--- src/rtl/stopwatch_core.sv ---
// rtl/stopwatch_core.sv - run/stop/clear stopwatch with prescaler, up/down wrap counter
// Optional lap-hold display latch enabled by STOPWATCH_LAP_HOLD_EN.
module stopwatch_core #(
    parameter int CLK_HZ    = 100_000_000,
    parameter int TICK_HZ   = 100,
    parameter int MAX_COUNT = 9999,
    parameter int CNT_W     = $clog2(MAX_COUNT + 1)
) (
    input  logic             clk,
    input  logic             reset,
    input  logic             i_run_stop,
    input  logic             i_clear,
    input  logic             i_mode,
    input  logic             i_lap,
    output logic [CNT_W-1:0] o_count,
    output logic             o_running,
    output logic             o_tick,
    output logic             o_wrap
);

    localparam int DIV  = CLK_HZ / TICK_HZ;
    localparam int PS_W = $clog2(DIV);
    localparam logic [PS_W-1:0]  PS_LAST = PS_W'(DIV - 1);
    localparam logic [CNT_W-1:0] CNT_MAX = CNT_W'(MAX_COUNT);

    typedef enum logic [1:0] {
        ST_STOP  = 2'd0,
        ST_RUN   = 2'd1,
        ST_CLEAR = 2'd2
    } state_t;

    state_t           state_q;
    logic [PS_W-1:0]  ps_q;
    logic [CNT_W-1:0] count_q;
    logic [CNT_W-1:0] count_d;
    logic             run_prev_q;
    logic             clr_prev_q;
    logic             run_edge;
    logic             clr_edge;
    logic             tick;
    logic             wrap_cond;

    assign run_edge  = i_run_stop & ~run_prev_q;
    assign clr_edge  = i_clear & ~clr_prev_q;
    assign tick      = (state_q == ST_RUN) && (ps_q == PS_LAST);
    assign wrap_cond = i_mode ? (count_q == '0) : (count_q == CNT_MAX);

    always_comb begin
        count_d = count_q;
        if (wrap_cond) begin
            count_d = i_mode ? CNT_MAX : '0;
        end else if (i_mode) begin
            count_d = count_q - 1'b1;
        end else begin
            count_d = count_q + 1'b1;
        end
    end

    // run_stop has priority over clear when both edges land in STOP together
    always_ff @(posedge clk or posedge reset) begin
        if (reset) begin
            state_q    <= ST_STOP;
            ps_q       <= '0;
            count_q    <= '0;
            run_prev_q <= 1'b0;
            clr_prev_q <= 1'b0;
        end else begin
            run_prev_q <= i_run_stop;
            clr_prev_q <= i_clear;
            case (state_q)
                ST_STOP: begin
                    if (run_edge) begin
                        state_q <= ST_RUN;
                    end else if (clr_edge) begin
                        state_q <= ST_CLEAR;
                    end
                end
                ST_RUN: begin
                    if (run_edge) begin
                        state_q <= ST_STOP;
                    end
                    if (tick) begin
                        ps_q    <= '0;
                        count_q <= count_d;
                    end else begin
                        ps_q <= ps_q + 1'b1;
                    end
                end
                ST_CLEAR: begin
                    ps_q    <= '0;
                    count_q <= '0;
                    state_q <= ST_STOP;
                end
                default: begin
                    state_q <= ST_STOP;
                end
            endcase
        end
    end

`ifdef STOPWATCH_LAP_HOLD_EN
    logic             lap_prev_q;
    logic             hold_q;
    logic [CNT_W-1:0] lap_q;
    logic             lap_edge;

    assign lap_edge = i_lap & ~lap_prev_q;

    // Lap toggles the display freeze only while running; an existing hold survives STOP
    always_ff @(posedge clk or posedge reset) begin
        if (reset) begin
            lap_prev_q <= 1'b0;
            hold_q     <= 1'b0;
            lap_q      <= '0;
        end else begin
            lap_prev_q <= i_lap;
            if (state_q == ST_CLEAR) begin
                hold_q <= 1'b0;
            end else if ((state_q == ST_RUN) && lap_edge) begin
                if (!hold_q) begin
                    lap_q  <= count_q;
                    hold_q <= 1'b1;
                end else begin
                    hold_q <= 1'b0;
                end
            end
        end
    end

    assign o_count = hold_q ? lap_q : count_q;
`else
    logic unused_lap;
    assign unused_lap = i_lap;
    assign o_count    = count_q;
`endif

    assign o_running = (state_q == ST_RUN);
    assign o_tick    = tick;
    assign o_wrap    = tick && wrap_cond;

endmodule
--- config.mk ---
export PLATFORM = ihp-sg13g2
export DESIGN_NAME = stopwatch_core
export DESIGN_NICKNAME = d
export VERILOG_FILES = /design/src/rtl/stopwatch_core.sv
export SDC_FILE = /design/constraint.sdc
export NUM_CORES = 1
export LEC_CHECK = 0
export BUFFER_PORTS_ARGS = -buffer_cell sg13g2_buf_2
export CORE_MARGIN = 22
export CORE_UTILIZATION = 50
export CTS_BUF_LIST = sg13g2_buf_4 sg13g2_buf_8
export DETAILED_ROUTE_END_ITERATION = 10
export PLACE_DENSITY = 0.71
export SYNTH_ARGS = -nofsm -noshare
export SYNTH_HDL_FRONTEND = slang
export SYNTH_SLANG_ARGS = --single-unit
--- constraint.sdc ---
create_clock -name clk -period 1.6 [get_ports clk]
set_input_delay 0 -clock clk [delete_from_list [all_inputs] [get_ports clk]]
set_output_delay 0 -clock clk [all_outputs]
set_load 0.05 [all_outputs]
======== Word-level counts from Yosys, hierarchy flattened ========
Index checks and enable logic that the tools add are counted.
cells by class
  multiplexer cells ....................... 12
  reduce and logical (&&, ||, !) cells .... 7
  add/sub/neg operators ................... 3
  bitwise gates (word level) .............. 4
  eq/ne operators ......................... 7
operator list
  operator                                               count
  two-way mux 14 bit                                     4
  one-hot mux 20 bit (2 select lines)                    1
  one-hot mux 14 bit (2 select lines)                    1
  adder 20 x 1 -> 20 bit, second input constant          1
  == test 20 bit, second input constant                  1
  two-way mux 20 bit                                     1
  adder 14 x 1 -> 14 bit, second input constant          1
  == test 14 bit, second input constant                  1
  zero test 14 bit                                       1
  subtractor 14 x 1 -> 14 bit, second input constant     1
  two-way mux 2 bit                                      3
  inequality test 2 x 1 -> 1 bit, second input constant  2
  one-hot mux 2 bit (2 select lines)                     1
  AND reduction 2 bit                                    2
  inequality test 3 bit, second input constant           1
  bitwise AND 1 bit                                      2
  == test 2 x 1 -> 1 bit, second input constant          1
  == test 2 bit, second input constant                   1
  logical AND 1 bit                                      2
  zero test 2 bit                                        1
  inverter 1 bit                                         2
  nonzero test 2 bit                                     1
  two-way mux 1 bit                                      1
word-level totals
  logic and storage cells ................. 38
  register bits ........................... 38
  output and inout port bits .............. 17
  input bits .............................. 6

======== Longest topological paths before layout ========
Gate-level depths: netlist of the first run.
  depth in word-level cells ............... 5
  depth in mapped cells ................... 9
  depth with buffers taken out ............ 6

======== Worst setup path before layout of the first run ========
No wires, ideal clock.
  path type ............................... register to register
  start point ............................. reg count_q[0] (netlist: o_count[0])
  end point ............................... reg count_q[10] (netlist: o_count[10])
  data arrival time ....................... 1.326 ns
  period minus slack after synthesis ...... 1.453 ns
  slack ................................... 0.147 ns
  stages on the path, launching flop included .. 10
  buffers on the path ..................... 3
  path through ............................ dfrbpq_1 > buf_2 > nand4_1 > nor4_1 > o21ai_1 > buf_2 > and2_1 > buf_8 > a22oi_1 > a21oi_1
between the ends
  word-level cells in the longest chain between the ends .. 5
  elaborated cells on any way between the ends .. 9
ends and longest elaborated chain
  what                                                            line    text
  start, declared                                                 34      logic [CNT_W-1:0] count_q;
  start signal, assigned                                          84      count_q <= count_d;
  adder 14 x 1 -> 14 bit (tied with other cells)                  55      count_d = count_q + 1'b1;
  two-way mux 14 bit / two-way mux 1 bit (equally long branches)  52, 46
  two-way mux 14 bit (*)                                          50      if (wrap_cond) begin
  two-way mux 14 bit (*)                                          82      if (tick) begin
  one-hot mux 14 bit (2 select lines) (*)                         70      case (state_q)
Every way passes the cells marked *; elsewhere a longest branch is shown, timed or not. The select of a mux whose other input is x is not followed.
A chain may end at the register's enable or synchronous reset.

======== Worst setup path in the final report of the first run ========
  start point ............................. reg count_q[3] (netlist: o_count[3])
  end point ............................... out o_wrap
between the ends
  word-level cells in the longest chain between the ends .. 3
  elaborated cells on any way between the ends .. 4
ends and longest elaborated chain
  what                                                       line  text
  == test 14 bit / zero test 14 bit (equally long branches)  46    assign wrap_cond = i_mode ? (count_q == '0) : (count_q == CNT_MAX);
  two-way mux 1 bit (*)                                      46
  logical AND 1 bit (*)                                      139   assign o_wrap = tick && wrap_cond;
  end, declared                                              18    output logic o_wrap
Every way passes the cells marked *; elsewhere a longest branch is shown, timed or not.

==> results_dict.tcl, run 1 <==
set metrics [dict create \
    cts.path.max_buffers 2 \
    crit_fanout 8 \
    cts_tree "done" \
    start_kind "flip-flop" \
    crit_required_ns 1.60 \
    syn_avg_cell_area_um2 13.9 \
    worst_hold_path_type "in -> async" \
    path_class "reg -> out" \
    tightest_slew_ns 0.390 \
    path_clk_slew_ns 0.04 \
    drc_errors 0 \
    drt-metal2-wl_mm 4.80 \
    routed_wl_mm 8.83 \
    period_share_pct 93.2 \
    dpl_cell_area_um2 4910 \
    synth_cell_types 34 \
    drive_above_1_share_pct 10.3 \
    gp_congestion 0.470 \
    rr_endpoint "o_count[5]" \
    fmax_ghz 0.671 \
    nets 393 \
    dieWidth_um 140 \
    tns_ns 0 \
    r2r_start "ps_q[16]" \
    core_um2 9070 \
    die_h_um 140 \
    clock-skew-final_ns 0.00577 \
    synth_cells 332 \
    first_iter_violations 210 \
    hold_viol 0 \
    status "finished, final reports clean" \
    area_growth_pct 10.3 \
    overflow 0 \
    slew-limit-headroom_pct 84.5 \
    track_usage_pct 6.51 \
    insertion_delay_ns 0.23 \
    ys_seq_area_share_pct 40.2 \
    powerDensity_nw_per_um2 525 \
    maxCapViolCount 0 \
    cts_inserted_buffers 9 \
    dp_hpwl_mm 6.70 \
    grt_pass1_vias 2411 \
    setup_viol 0 \
    htreeDepth 3 \
    reg2reg_slack_ns 0.12 \
    dr_wl_metal4_um 229 \
    grt_antenna_before_repair 0 \
    ys_warn_count 1 \
    grt_max_degree 9 \
    critPathArrivalTime_ns 1.49 \
    start_util_pct 51.0 \
    drv_fanout 0 \
    ys.flop_type "dfrbpq_1" \
    pin_count 23 \
    r2r_cells 7 \
    fp-row-count 25 \
    syn-cell-area_um2 4630 \
    synth_seq_cells 38 \
    portBuffers 21 \
    tap_cells 0 \
    avgRoutedWirePerCell_um 22.8 \
    via_per_inst 6.51 \
    stdcell_area_um2 5110 \
    dr.pass1.iters 4 \
    grt_pass1_wl_mm 14.6 \
    cts_root_buf "buf_4" \
    mostFrequentLayoutCells "38 x dfrbpq_1, 38 x buf_1, 30 x nand3_1" \
    period_needed_ns 1.49 \
    cp-end-kind "primary output" \
    rsz0062_at_grt "true" \
    antennaDiodeCount 0 \
    slew_violations 0 \
    vias 2519 \
    dieArea_um2 19700 \
    cellLeakagePower_nw 264 \
    peakVddDrop_mv 9.64 \
    drtAntennaViolNets 0 \
    cts.sinks 38 \
    wl_metal3_mm 3.80 \
    syn_nets 338 \
]
==> report_power, final <==
group | switching (mW) | total, mW | internal, mW
sequential | 0.0742 | 1.50 | 1.43
clock | 0.225 | 0.435 | 0.210
combinational | 0.476 | 0.741 | 0.265
==> logic make-up after synthesis <==
family          Yosys count  share of synthesized area [%]
xor+xnor                  5                           1.57
simple gates            176                           35.9
compound gates           73                           15.3
flops                    38                           40.2
mux                       1                          0.392
buf+inv                  39                           6.58
==> timing repair <==
action	4_1_cts	5_1_grt
gates resized for setup	0	0
hold endpoints to repair	3	0
setup endpoints to repair	0	5
hold buffers	2	0
setup buffers	0	2
==> per-stage QoR <==
stage                     instances  hold WS, ns  setup slack [ns]  utilization [%]  total power, mW
after floorplan                 332       0.0322             0.147                -             2.07
after global placement          372       0.0978             0.196             54.1             2.23
after detailed placement        372       0.0985             0.126             54.1             2.25
after CTS                       385       0.0484            0.0557             56.0             2.69
after global routing            387       0.0494         -0.000765             56.3             2.83
final                           387       0.0519             0.109             56.3             2.68
==> per-layer routing <==
metal	vias to the layer above	track usage, %	part of all wire [%]
Metal3	50	9.58	43
Metal2	1137	17.5	54
Metal5	-	0	0
Metal1	1332	-	-
Metal4	0	0	2.6
==> how the worst max path moves through the flow <==
stage / end / slack, ns / start
final: o_wrap / 0.11 / o_count[3]
after global routing: o_wrap / -0.0008 / o_count[3]
after CTS: o_wrap / 0.06 / o_count[3]
after detailed placement: o_count[9] / 0.13 / o_count[3]
after global placement: o_count[6] / 0.20 / ps_q[1]
after floorplan: o_count[10] / 0.15 / o_count[0]
==> sequential cells by signal (all words and copies together) (netlist names) <==
name        count
ps_q           20
o_count        14
state_q         2
clr_prev_q      1
run_prev_q      1
==> worst max-delay path: stages, from the launching register on <==
cell	delay, ns
dfrbpq_1	0.26
nand4_1	0.18
nor4_1	0.24
o21ai_1	0.21
buf_2	0.15
nor2_1	0.07
buf_2	0.15
==> synth_stat cells, drive strengths merged, types with 4 or more instances <==
library cell	n	area share, %
buf	21	4.5
a21o	4	1.1
nand4	11	2.6
and2	6	1.2
nor4	15	3.8
and3	4	1.1
a21oi	25	4.9
xor2	4	1.3
nand3b	7	1.9
a22oi	16	3.7
o21ai	27	5.3
dfrbpq	38	40
nand3	30	5.9
nand2b	14	2.9
nor3	17	3.6
nand2	27	4.2
inv	18	2.1
nor2b	6	1.2
and4	5	1.6
nor2	28	4.5
==> cell type report <==
cell class | count | area, um^2
clock inverters | 2 | 10.9
flip-flops and latches | 38 | 1860
clock buffers | 9 | 131
multi-input cells | 255 | 2460
inverters | 18 | 98.0
fillers | 527 | 3970
repair buffers | 65 | 541
Note: power is estimated with default switching activity, not from simulation.
==> inputs of run 2 (changes only) <==
- ABC_AREA: unset -> 1
- CTS_BUF_LIST: sg13g2_buf_4 sg13g2_buf_8 -> sg13g2_buf_16
==> results_dict.tcl, run 2 <==
set metrics [dict create \
    track_usage_pct 6.12 \
    crit_required_ns 1.64 \
    drv_fanout 0 \
    highest_layer "Metal5" \
    synth_seq_cells 38 \
    dr.pass1.iters 4 \
    ys_warn_count 1 \
    core_um2 8360 \
    synth_comb_area_leader "simple AND/OR/NAND/NOR gates" \
    synth_cells 315 \
    top_register "ps_q" \
    synth_top_area_cell "dfrbpq_1" \
    fmax_ghz 0.705 \
    insertion_delay_ns 0.16 \
    synth_cell_types 27 \
    drive_above_1_share_pct 10.2 \
    r2r_start "ps_q[3]" \
    setup_viol 0 \
    drtAntennaViolNets 0 \
    dieArea_um2 18600 \
    cp_slowest_cell "nand4_1" \
    syn_avg_cell_area_um2 13.6 \
    gp_congestion 0.471 \
    mostFrequentLayoutCell "nand2_1" \
    fillers 463 \
    vias 2137 \
    htreeDepth 3 \
    slew_violations 0 \
    area_growth_pct 16.1 \
    routed_wl_mm 7.56 \
    synth_common_cells "61 x nand2_1, 46 x inv_1, 38 x dfrbpq_1" \
    synth_top_area_share_pct 43.5 \
    cts.sinks 38 \
    crit_fanout 4 \
    first_iter_violations 102 \
    period_needed_ns 1.42 \
    peakVddDrop_mv 7.41 \
    largest_register_ffs 20 \
    synthMuxAreaShare_pct 0 \
    drc_errors 0 \
    maxCapViolCount 0 \
    fin_util_pct 59.4 \
    status "finished, final reports clean" \
    grt_pass1_wl_mm 12.4 \
    antennaDiodeCount 0 \
    critical_path.max_stage_delay_ns 0.20 \
    grt_max_degree 9 \
    mostFrequentLayoutCells "61 x nand2_1, 48 x inv_1, 38 x dfrbpq_1, 32 x nor2_1, 24 x o21ai_1" \
    die_h_um 136 \
    ctsResizeCount 0 \
    synthTopCellsByArea "dfrbpq_1 44%, nand2_1 10%, inv_1 5.9%" \
    start_kind "flip-flop" \
    cts_root_buf "buf_16" \
    synth_xor_area_share_pct 6.11 \
    powerDensity_nw_per_um2 801 \
    portBuffers 21 \
    ys.flop_type "dfrbpq_1" \
    overflow 0 \
    cp.buffers_inverters 0 \
    cp-end-kind "flip-flop" \
    path_cells "nand2_1 -> nor3_2 -> nand4_1 -> nor3_2 -> nand4_1 -> nor3_2 -> nand2_1 -> nand2_1 -> nor2b_1" \
    synthSimpleGateAreaFrac_pct 31.1 \
    nets 369 \
    syn-cell-area_um2 4280 \
    start_util_pct 51.2 \
    r2r_cells 9 \
    syn_nets 321 \
    grt_antenna_before_repair 0 \
    fp-row-count 24 \
    slew-limit-headroom_pct 90.3 \
    ys_seq_area_share_pct 43.5 \
    worst_hold_path_type "in -> async" \
    rr_endpoint "ps_q[19]" \
    via_per_inst 5.89 \
    dp_hpwl_mm 5.88 \
    tap_cells 0 \
    drt-metal2-wl_mm 4.09 \
    path_class "reg -> reg" \
    dp.cells 349 \
    pin_count 23 \
    dieWidth_um 136 \
    tns_ns 0 \
    final_cells 363 \
    hold_viol 0 \
    rsz0062_at_grt "false" \
    avgRoutedWirePerCell_um 20.8 \
    clock-skew-final_ns 0.00225 \
    cellLeakagePower_nw 238 \
    path_clk_slew_ns 0.02 \
    grt_pass1_vias 2142 \
    wl_metal3_mm 3.29 \
    cts.path.max_buffers 2 \
    period_share_pct 88.7 \
    reg2reg_slack_ns 0.18 \
    synth-compound-area-share_pct 11.5 \
    critPathArrivalTime_ns 1.46 \
    cts_inserted_buffers 9 \
    dr_wl_metal4_um 178 \
    crit_family "simple AND/OR/NAND/NOR gates" \
    yosys.cell_count.top_type "nand2_1" \
    tightest_slew_ns 0.242 \
    cts_tree "done" \
]
## run 2: power breakdown
group	internal, mW	switching (mW)
registers	1.59	0.133
clock network	0.819	0.306
logic	0.388	0.742
## run 2: final cells by class
cell class | instances | area [um^2] | share of cell area [%]
repair buffers | 40 | 347 | 6.98
clock inverters | 2 | 10.9 | 0.219
inverters | 47 | 258 | 5.19
clock buffers | 9 | 408 | 8.22
multi-input cells | 227 | 2080 | 41.9
flip-flops and latches | 38 | 1860 | 37.5
## run 2: cells by family after synthesis
kind of cell              Yosys count
and+or+nand+nor                   158
AOI/OAI and AO/OA                  51
buffers and inverters              50
DFF                                38
xor gates and xnor gates           18
## run 2: worst max-delay path by stage
| stage | from | to | slack (ns) | cells past startpoint |
|---|---|---|---|---|
| after CTS | o_count[1] | o_count[11] | 0.19 | 10 |
| after floorplan | state_q[0] | o_wrap | 0.12 | 7 |
| after global placement | o_count[1] | o_count[11] | 0.23 | 10 |
| after global routing | o_count[1] | o_count[11] | 0.007 | 10 |
| final | ps_q[3] | ps_q[19] | 0.18 | 9 |
| after detailed placement | o_count[1] | o_count[10] | 0.20 | 11 |
## run 2: routing by layer
metal | vias to the layer above | track usage (%)
Metal4 | 2 | 0
Metal5 | - | 0
Metal2 | 934 | 15.6
Metal1 | 1158 | -
Metal3 | 43 | 9.65
## run 2: timing repair
| item | 4_1_cts | 5_1_grt |
|---|---|---|
| setup buffers | 0 | 1 |
| hold buffers | 2 | 0 |
| endpoints found under the hold margin | 3 | 0 |
| endpoints found under the setup margin | 0 | 1 |
## run 2: worst reg2reg max path, stage delays in order, from the launching register on
cell and delay, ns:
dfrbpq_1 0.19, nand2_1 0.08, nor3_2 0.10, nand4_1 0.17, nor3_2 0.15, nand4_1 0.20
nor3_2 0.18, nand2_1 0.10, nand2_1 0.04, nor2b_1 0.08
## run 2: through the flow
step,worst slack (ns),instance area (um^2),hold slack [ns],power (mW)
after floorplan,0.121,4280,0.0322,2.57
after global placement,0.233,4510,0.0969,2.84
after detailed placement,0.199,4510,0.0973,2.86
after CTS,0.191,4960,0.0778,4.00
after global routing,0.00653,4970,0.0816,4.18
final,0.181,4970,0.0872,3.98
